**src/rtl/tsp16_pkg.sv**
```systemverilog
// Shared definitions for the 16-bit CPU memory subsystem.
//   ADDR_W / DATA_W : default address and data widths
//   arb_state_t     : memory port arbiter state encoding
//   owner_t         : which requester owns the transaction in flight
package tsp16_pkg;

  localparam int ADDR_W = 16;
  localparam int DATA_W = 16;

  typedef enum logic [1:0] {
    ARB_IDLE,
    ARB_ISSUE,
    ARB_WAIT
  } arb_state_t;

  typedef enum logic {
    OWN_IF,
    OWN_D
  } owner_t;

endpackage

```
**src/rtl/mem_port_arbiter.sv**
```systemverilog
// Shares the single-ported Memory between instruction fetch (read only)
// and the memory stage (load/store). Data has priority; a starvation
// counter forces a fetch grant after STARVE_MAX consecutive data grants
// taken while a fetch was waiting.
//
// Ports
//   clk, rst                   clock, async active-high reset
//   if_req/if_addr             fetch request, address held until if_gnt
//   if_gnt/if_rvalid/if_rdata  fetch grant pulse, response pulse, held data
//   d_req/d_we/d_addr/d_wdata  data request, fields held until d_gnt
//   d_gnt/d_rvalid/d_rdata     data grant pulse, response pulse, held load data
//   mem_en/mem_we              one-cycle access strobe, qualified write enable
//   mem_addr/mem_wdata         registered access address / write data
//   mem_rdata                  memory read data, valid MEM_LAT cycles after mem_en
//   busy                       high whenever a transaction is in progress
//
// state     | meaning
// ARB_IDLE  | arbitrating; grant is combinational this cycle
// ARB_ISSUE | mem_en strobe for the captured transaction
// ARB_WAIT  | counting down memory latency; last cycle captures rdata
module mem_port_arbiter #(
  parameter int ADDR_W     = tsp16_pkg::ADDR_W,
  parameter int DATA_W     = tsp16_pkg::DATA_W,
  parameter int MEM_LAT    = 1,
  parameter int STARVE_MAX = 4
) (
  input  logic              clk,
  input  logic              rst,
  input  logic              if_req,
  input  logic [ADDR_W-1:0] if_addr,
  output logic              if_gnt,
  output logic              if_rvalid,
  output logic [DATA_W-1:0] if_rdata,
  input  logic              d_req,
  input  logic              d_we,
  input  logic [ADDR_W-1:0] d_addr,
  input  logic [DATA_W-1:0] d_wdata,
  output logic              d_gnt,
  output logic              d_rvalid,
  output logic [DATA_W-1:0] d_rdata,
  output logic              mem_en,
  output logic              mem_we,
  output logic [ADDR_W-1:0] mem_addr,
  output logic [DATA_W-1:0] mem_wdata,
  input  logic [DATA_W-1:0] mem_rdata,
  output logic              busy
);
  import tsp16_pkg::*;

  localparam int LAT_W = (MEM_LAT < 1) ? 1 : $clog2(MEM_LAT + 1);
  localparam int STV_W = (STARVE_MAX < 1) ? 1 : $clog2(STARVE_MAX + 1);

  if (MEM_LAT < 1) begin : g_lat_check
    $error("mem_port_arbiter: MEM_LAT must be at least 1");
  end

  arb_state_t       state, state_nxt;
  owner_t           owner;
  logic             cap_we;
  logic [LAT_W-1:0] lat_cnt;
  logic [STV_W-1:0] starve_cnt;
  logic             win_d, win_if;
  logic             last_wait;

  assign last_wait = (state == ARB_WAIT) && (lat_cnt == LAT_W'(1));

  always_ff @(posedge clk or posedge rst) begin
    if (rst) state <= ARB_IDLE;
    else     state <= state_nxt;
  end

  always_comb begin
    state_nxt = state;
    win_d     = 1'b0;
    win_if    = 1'b0;
    mem_en    = 1'b0;
    mem_we    = 1'b0;
    case (state)
      ARB_IDLE: begin
        // fetch overrides data only once it has been passed over STARVE_MAX times
        if (d_req && !(if_req && starve_cnt == STV_W'(STARVE_MAX))) begin
          win_d     = 1'b1;
          state_nxt = ARB_ISSUE;
        end else if (if_req) begin
          win_if    = 1'b1;
          state_nxt = ARB_ISSUE;
        end
      end
      ARB_ISSUE: begin
        mem_en    = 1'b1;
        mem_we    = cap_we;
        state_nxt = ARB_WAIT;
      end
      ARB_WAIT: begin
        if (lat_cnt == LAT_W'(1)) state_nxt = ARB_IDLE;
      end
      default: state_nxt = ARB_IDLE;
    endcase
  end

  // grants are combinational from the requests; keep them quiet while reset is held
  assign d_gnt  = win_d & ~rst;
  assign if_gnt = win_if & ~rst;
  assign busy   = (state != ARB_IDLE);

  always_ff @(posedge clk or posedge rst) begin
    if (rst) begin
      owner      <= OWN_IF;
      cap_we     <= 1'b0;
      lat_cnt    <= '0;
      starve_cnt <= '0;
      mem_addr   <= '0;
      mem_wdata  <= '0;
      if_rvalid  <= 1'b0;
      d_rvalid   <= 1'b0;
      if_rdata   <= '0;
      d_rdata    <= '0;
    end else begin
      if_rvalid <= 1'b0;
      d_rvalid  <= 1'b0;

      if (win_d) begin
        owner     <= OWN_D;
        cap_we    <= d_we;
        mem_addr  <= d_addr;
        mem_wdata <= d_wdata;
        if (!if_req)
          starve_cnt <= '0;
        else if (starve_cnt != STV_W'(STARVE_MAX))
          starve_cnt <= starve_cnt + STV_W'(1);
      end else if (win_if) begin
        owner      <= OWN_IF;
        cap_we     <= 1'b0;
        mem_addr   <= if_addr;
        starve_cnt <= '0;
      end

      if (state == ARB_ISSUE)
        lat_cnt <= LAT_W'(MEM_LAT);
      else if (state == ARB_WAIT)
        lat_cnt <= lat_cnt - LAT_W'(1);

      if (last_wait) begin
        if (owner == OWN_D) begin
          d_rvalid <= 1'b1;
          if (!cap_we) d_rdata <= mem_rdata;
        end else begin
          if_rvalid <= 1'b1;
          if_rdata  <= mem_rdata;
        end
      end
    end
  end

endmodule

```
**config.mk**
```make
export PLATFORM = asap7
export DESIGN_NAME = mem_port_arbiter
export DESIGN_NICKNAME = d
export VERILOG_FILES = /design/src/rtl/tsp16_pkg.sv /design/src/rtl/mem_port_arbiter.sv
export SDC_FILE = /design/constraint.sdc
export NUM_CORES = 1
export LEC_CHECK = 0
export ABC_AREA = 1
export ABC_CLOCK_PERIOD_IN_PS = 1000
export BUFFER_PORTS_ARGS = -buffer_cell BUFx2_ASAP7_75t_R
export CAP_MARGIN = 30
export CORE_MARGIN = 2
export CORE_UTILIZATION = 45
export CORNER = WC
export DETAILED_ROUTE_END_ITERATION = 6
export GPL_ROUTABILITY_DRIVEN = 0
export PLACE_DENSITY = 0.68
export SLEW_MARGIN = 0
export SYNTH_ARGS = -nofsm -noshare
export SYNTH_HDL_FRONTEND = slang
export SYNTH_SLANG_ARGS = --single-unit
```
**constraint.sdc**
```tcl
# times in ps, capacitances in fF
create_clock -name clk -period 1000 [get_ports clk]
set_input_delay 200 -clock clk [delete_from_list [all_inputs] [get_ports clk]]
set_output_delay 200 -clock clk [all_outputs]
set_load 2 [all_outputs]
```
**Word level (Yosys, flattened, before mapping)**

Cells that the tools add are included.

- Output and inout bits: 71
- Flip-flop bits (word level): 74
- Bits of input ports: 69
- Word-level logic and storage cells: 63

- Bitwise gates (word level): 5
- Equal/unequal tests: 7
- $add $sub $neg: 2
- Multiplexer cells: 26
- Reductions and logical operators: 12

Operators by type and width:

| operator | count |
|---|---|
| $mux W16 | 2 |
| $mux W1 | 16 |
| $mux W3 | 4 |
| $mux W2 | 3 |
| $ne A3 B3 Y1 const B | 2 |
| $pmux W2 S3 | 1 |
| $reduce_and A2 Y1 | 3 |
| $reduce_bool A2 Y1 | 3 |
| $add A3 B1 Y3 const B | 1 |
| $eq A3 B3 Y1 const B | 1 |
| $logic_and A1 B1 Y1 | 3 |
| $ne A3 B2 Y1 const B | 1 |
| $not A1 Y1 | 3 |
| $reduce_and A3 Y1 | 1 |
| $and A1 B1 Y1 | 2 |
| $eq A2 B1 Y1 const B | 1 |
| $eq A2 B2 Y1 const B | 1 |
| $logic_not A2 Y1 | 1 |
| $ne A2 B2 Y1 const B | 1 |
| $logic_not A1 Y1 | 1 |
| $sub A1 B1 Y1 const B | 1 |

**Depth between registers and ports, before layout**

Gate-level depths: netlist of run 1.

- Word-level depth: 8
- Gate-level depth with buffers: 7
- Depth with buffers taken out: 6

**Worst setup path after synthesis of run 1**

No wires, ideal clock.

- Kind: input -> output
- Start: in rst
- End: out if_gnt
- Required time: 800.0 ps
- Stages: 3
- Data arrival time: 702.0 ps
- Setup slack: 98.0 ps
- Path buffers: 1
- Path through: INVx1 OA211x2 BUFx2

- Longest elaborated chain between the ends: 2

Ends and longest elaborated chain:

| element | line | RTL |
|---|---|---|
| start: declaration | mem_port_arbiter.sv:28 | `input logic rst,` |
| $not A1 Y1 | mem_port_arbiter.sv:103 | `assign if_gnt = win_if & ~rst;` |
| $and A1 B1 Y1 | mem_port_arbiter.sv:103 |  |
| end: declaration | mem_port_arbiter.sv:31 | `output logic if_gnt,` |

No other way between the ends.

**Final worst setup path of run 1**

- Start: reg state[0]
- End: out d_gnt

- Longest elaborated chain between the ends: 3

Ends and longest elaborated chain:

| element | line | RTL |
|---|---|---|
| start: declaration | mem_port_arbiter.sv:57 | `arb_state_t state, state_nxt;` |
| start signal: assignment | mem_port_arbiter.sv:69 | `else state <= state_nxt;` |
| $logic_not A2 Y1 | mem_port_arbiter.sv:78 | `case (state)` |
| $mux W1 | mem_port_arbiter.sv:78 |  |
| $and A1 B1 Y1 | mem_port_arbiter.sv:102 | `assign d_gnt = win_d & ~rst;` |
| end: declaration | mem_port_arbiter.sv:38 | `output logic d_gnt,` |

No other way between the ends.

==> results.ini, run 1 <==
[final_layout]
area_growth_pct=24.7
antenna_cells=0
drive_gt1_share_pct=29.8
fillers=764
nNetsFinal=708

[timing]
worstMarginPinSlew_ps=239
setup_violations=0
setup_tns_ps=0
finalCriticalPeriod_ps=793
fin_crit_sh_pct=79.3
finalClockSkew_ps=5.99
rsz0062_at_grt=no
relSlewSlack_pct=25.3
hold_ws_ps=80.8
finalHoldViolations=0
slew_viol_final=0
fmax_mhz=1260

[placement]
port_buffers=139
dp_hpwl_mm=1.09

[run]
maxCapViolCount=0

[setup_path]
critPathKind=register to output port
path_cells=NAND2x2 -> NOR2x2 -> AND3x1 -> BUFx2
cpMaxStageDelayCell=DFFASRHQNx1
crit_fanout=18
startpoint_type=register
critPathTopFamily=simple AND/OR/NAND/NOR gates
required_ps=800
crit_arrival_ps=593
cpPeakStageDelay_ps=144
cp_num_buf_inv=1
critPathCaptureType=output port

[power]
power_switching_w=0.000170
peakVddDrop_uv=1890
intPower_w=0.000225
p_leak_nw=645
comb_power_share_pct=52.6
power.total_w=0.000396
p_per_area_mw_per_mm2=4970
seq_power_share_pct=34.6
power.switching_fraction_pct=43.0
power_frac_clock_pct=12.8

[clock_tree]
clkLatencyLatePin_ps=92
clkTransAtPathRegs_ps=35
cts-resized-gates=0
clk_path_buf_depth=2
cts_sinks=74
cts_buffers=9
postCtsSetupBuffers=0
cts_max_level=3
ctsRootBufferMaster=BUFx4
tritoncts=done
holdBufCountCts=0

[route]
wirelength_mm=1.36
dr.pass1.iters=4
vias=4223
antenna_left=0
viasPerCell=5.78
drc=0
routedWlPerCell_um=1.86
dr.first_iter.drc_count=109

[global_route]
first_global_vias=4070
grt_pass1_wl_mm=2.14
track_usage_pct=6.74
grt_overflow=0
grt_max_degree=48

[floorplanning]
fp-row-count=43
core_um2=137
fp.dieArea_um2=253
die_w_um=15.9
ios=140
chipHeight_um=15.9
start_util_pct=46.5

[logic_synthesis]
ys_ff_latch=74
synth.area.top_cells=DFFASRHQNx1, OAI21x1, NAND3x1, NAND2x1, INVx1
synth_top_area_share_pct=44.0
syn_inst=431
ys_seq_area_share_pct=44.0
syn-cell-area_um2=63.8
yosysUniqueCellTypes=27
syn_area_per_cell_um2=0.148
yosysWarnings=1
synth_top_area_cell=DFFASRHQNx1

[run_status]
status=finished clean

[worst_hold_path]
hp-class=register to register

worst register-to-register path, stage by stage (launching register included):
cell and delay (ps):
DFFASRHQNx1 129, NAND2x1 49, NOR2x2 79, NOR2x2 99, BUFx2 118, NAND2x1 37
OAI21x1 18
power by group through the flow:
stage	sequential, W	combinational (W)	clock, W
after floorplan	0.000136	0.000166	0
after global placement	0.000139	0.000210	0
after detailed placement	0.000139	0.000212	0
after global routing	0.000139	0.000222	0.0000536
after CTS	0.000137	0.000212	0.0000514
final	0.000137	0.000208	0.0000505
final timing paths:
kind                                 endpoint           from  cells after the start  slack [ps]
worst max-delay path                    d_gnt       state[0]                      4         207
worst min-delay path             mem_wdata[4]   mem_wdata[4]                      1          81
worst max register to register  mem_wdata[13]  starve_cnt[0]                      6         439
worst min register to register   mem_wdata[4]   mem_wdata[4]                      1          81
max in group asynchronous         if_rdata[9]            rst                      3         647
min in group asynchronous        mem_wdata[2]            rst                      2         154
registers in the layout, indices dropped and copies added (netlist names):
signal	flops
cap_we	1
d_rdata	16
d_rvalid	1
if_rdata	16
if_rvalid	1
lat_cnt	1
mem_addr	16
mem_wdata	16
owner	1
starve_cnt	3
state	2
cell usage after synthesis:
| master | number |
|---|---|
| INVx1 | 107 |
| DFFASRHQNx1 | 74 |
| NAND2x1 | 65 |
| OAI21x1 | 64 |
| NAND3x1 | 37 |
| NOR3x1 | 16 |
| BUFx3 | 9 |
| NAND2x2 | 8 |
| NAND3x2 | 8 |
| BUFx2 | 5 |
| NOR2x1 | 5 |
| AO21x1 | 4 |
| BUFx6f | 4 |
| NOR2x2 | 4 |
| AOI21x1 | 3 |
| BUFx12f | 3 |
| INVx2 | 3 |
| AND2x2 | 2 |
| AOI22x1 | 2 |
| AND3x1 | 1 |
| NOR3x2 | 1 |
| OA211x2 | 1 |
| OAI22x1 | 1 |
| OR2x2 | 1 |
| OR3x1 | 1 |
| TIEHIx1 | 1 |
| XOR2x2 | 1 |
layout by cell type, fill, tap and decap left out:
| master | count |
|---|---|
| OAI21x1 | 64 |
| BUFx4 | 9 |
| OR2x2 | 1 |
| INVx4 | 2 |
| DFFASRHQNx1 | 74 |
| AOI22x1 | 2 |
| NOR3x1 | 16 |
| OA211x2 | 1 |
| AO21x1 | 4 |
| BUFx10 | 3 |
| NAND2x2 | 8 |
| BUFx8 | 1 |
| NAND3x2 | 8 |
| NAND2x1 | 65 |
| AOI21x1 | 3 |
| INVx1 | 105 |
| TIEHIx1 | 74 |
| NAND3x1 | 37 |
| OR3x1 | 1 |
| INVx3 | 1 |
| AND2x2 | 2 |
| BUFx2 | 146 |
| NOR2x1 | 5 |
| XOR2x2 | 1 |
| AND3x1 | 1 |
| OAI22x1 | 1 |
| INVx2 | 4 |
| NOR2x2 | 4 |
| NOR3x2 | 1 |
cells by family after synthesis:
logic type | synth area share, %
buf+inv | 11.6
xor+xnor | 0.251
compound gates | 13.7
other cells | 0.0686
flops | 44.0
simple gates | 30.5
layer usage:
metal / vias to the layer above / GRT usage [%] / wire length, um
M7: - / 0 / 0
M6: 0 / 0 / 0
M5: 0 / 3.23 / 93
M4: 80 / 4.28 / 186
M3: 239 / 11.9 / 590
M2: 2264 / 14.1 / 487
M1: 1640 / - / -
area by class of cell:
class / instances / area, um2 / share of cell area [%]
Clock buffer: 14 / 1.78 / 2.24
Clock inverter: 2 / 0.175 / 0.220
Inverter: 110 / 4.90 / 6.16
Multi-Input combinational cell: 225 / 28.3 / 35.6
Sequential cell: 74 / 28.1 / 35.3
Tap cell: 86 / 2.51 / 3.15
Tie cell: 74 / 3.24 / 4.07
Timing Repair Buffer: 145 / 10.6 / 13.3
through the flow:
step | setup slack (ps) | cells | util [%] | instance area (um2)
floorplan | 98.0 | 504 | - | 67.0
global route | 178 | 730 | 57.9 | 79.5
detailed placement | 292 | 714 | 56.5 | 77.6
CTS | 202 | 730 | 57.9 | 79.5
finish | 207 | 730 | 57.9 | 79.5
global placement | 299 | 714 | 56.5 | 77.6
(Power assumes the default switching activity.)
==> run 2, diff against run 1 <==
--- a/config.mk
+++ b/config.mk
@@ -6,7 +6,7 @@
 export NUM_CORES = 1
 export LEC_CHECK = 0
 export ABC_AREA = 1
-export ABC_CLOCK_PERIOD_IN_PS = 1000
+export ABC_CLOCK_PERIOD_IN_PS = 680
 export BUFFER_PORTS_ARGS = -buffer_cell BUFx2_ASAP7_75t_R
 export CAP_MARGIN = 30
 export CORE_MARGIN = 2
@@ -14,7 +14,7 @@
 export CORNER = WC
 export DETAILED_ROUTE_END_ITERATION = 6
 export GPL_ROUTABILITY_DRIVEN = 0
-export PLACE_DENSITY = 0.68
+export PLACE_DENSITY = 0.71
 export SLEW_MARGIN = 0
 export SYNTH_ARGS = -nofsm -noshare
 export SYNTH_HDL_FRONTEND = slang
==> constraint.sdc (replaced) <==
# times in ps, capacitances in fF
create_clock -name clk -period 680 [get_ports clk]
set_input_delay 136 -clock clk [delete_from_list [all_inputs] [get_ports clk]]
set_output_delay 136 -clock clk [all_outputs]
set_load 2 [all_outputs]
==> run 2 against run 1 <==
  * Core utilization increased by 0.15 points
  * Combinational power increased by 49%
  * Wire length increased by 2.0%
  * Register-to-register slack got worse by 280 ps
  * Final cell count increased by 0.27%
  * Flip-flop and latch count unchanged
  * Non-clock buffer count increased by 3
  * First-iteration DRC count decreased by 28%
  * Sequential share of layout area decreased by 0.090 points
  * Clock skew about the same
  * Worst hold slack got worse by 13 ps
  * Critical path type unchanged
  * Largest cell class unchanged
  * Largest power group unchanged
==> results.ini, run 2 (same netlist as run 1, synthesis figures left out) <==
[run_status]
status=finished clean

[placement]
place_inst=717
dp_hpwl_mm=1.12
port_buffers=139
pre_cts_slack_ps=148

[setup_path]
timing.rr.start=state[0]
critPathLaunch=state[0]
critPathKind=register to output port
reg2reg_depth=5
critPathCaptureType=output port
worstReg2RegEnd=mem_addr[8]
startpoint_type=register
endpoint=if_gnt
crit_arrival_ps=502
required_ps=544
crit_fanout=11
r2r_slack_ps=155

[timing]
rsz0062_at_grt=no
setup_tns_ps=0
fin_crit_sh_pct=93.8
setup_violations=0
finalCriticalPeriod_ps=638
slew_viol_final=0
finalHoldViolations=0
finalClockSkew_ps=6.01
fmax_mhz=1570
worstMarginPinSlew_ps=251
relSlewSlack_pct=21.5
worst_slack_ps=42.4

[route]
antenna_left=0
vias=4342
drc=0
routedWlPerCell_um=1.89
dr.first_iter.drc_count=79
wirelength_mm=1.39
dr.pass1.iters=4
viasPerCell=5.93

[clock_tree]
holdBufCountCts=0
postCtsSetupBuffers=0
clkLatencyLatePin_ps=92
ctsRootBufferMaster=BUFx4
tritoncts=done
clk_path_buf_depth=2
clkTransAtPathRegs_ps=33
cts-resized-gates=0
cts_sinks=74
cts_max_level=3
cts_buffers=9

[power]
p_per_area_mw_per_mm2=7320
peakVddDrop_uv=2100
p_leak_nw=649

[final_layout]
fin_cells=732
drive_gt1_share_pct=30.0
final_util_pct=58.1
nNetsFinal=711
area_growth_pct=25.0
fillers=725
final_cell_mix=BUFx2, INVx1, DFFASRHQNx1, TIEHIx1, NAND2x1
final_common_cell=BUFx2
antenna_cells=0

[floorplanning]
chipHeight_um=15.9
fp-row-count=43
ios=140
die_w_um=15.9
fp.dieArea_um2=253
start_util_pct=46.5
core_um2=137

[global_route]
grt_max_degree=47
grt_pass1_wl_mm=2.19
first_global_vias=4134
grt_overflow=0
track_usage_pct=6.89

[run]
maxCapViolCount=0

[worst_hold_path]
hp-start=d_we
hp-class=primary input to register

-- run 2: cell count changes in the layout (fill, tap and decap cells not counted), sizes merged --
cell	previous run	this run
INV	112	110
BUF	159	163
-- run 2: worst max-delay path, stage by stage (launching register included) --
cell and delay, ps:
DFFASRHQNx1 142, NAND2x2 86, NOR2x1 65, OA211x2 78
BUFx2 37
-- run 2: through the flow --
stage	instance area [um2]	hold WS, ps	total power, W
final	79.7	67.6	0.000583
after global routing	79.7	61.3	0.000611
after CTS	79.7	63.9	0.000591
after detailed placement	77.9	82.3	0.000517
after global placement	77.9	81.8	0.000513
after floorplan	67.0	79.4	0.000443
-- run 2: how the worst min path moves through the flow --
stage,to,cells past startpoint
finish,cap_we,3
global route,cap_we,3
CTS,cap_we,3
detailed placement,mem_wdata[4],1
global placement,mem_wdata[6],1
floorplan,mem_wdata[0],1
-- run 2: layer usage --
metal,routed length (um),vias to the layer above,track usage (%),part of all wire (%)
M1,-,1646,-,-
M3,622,258,12.4,45
M4,171,81,3.76,12
M6,0,0,0,0
M7,0,-,0,0
M2,507,2357,14.9,37
M5,83,0,3.00,6.0
-- run 2: power breakdown --
part / total, W / internal [W] / switching, W / leakage, nW
clock: 0.0000733 / 0.0000400 / 0.0000332 / 33.7
sequential: 0.000201 / 0.000174 / 0.0000266 / 174
combinational: 0.000309 / 0.000118 / 0.000191 / 442
-- run 2: final cells by class --
| type | instances | area (um2) | share of cell area (%) |
|---|---|---|---|
| clock buffers | 15 | 1.88 | 2.36 |
| tie cells | 74 | 3.24 | 4.06 |
| flip-flops and latches | 74 | 28.1 | 35.2 |
| inverters | 110 | 4.90 | 6.14 |
| well taps | 86 | 2.51 | 3.14 |
| repair buffers | 148 | 10.8 | 13.6 |
| multi-input cells | 225 | 28.3 | 35.5 |
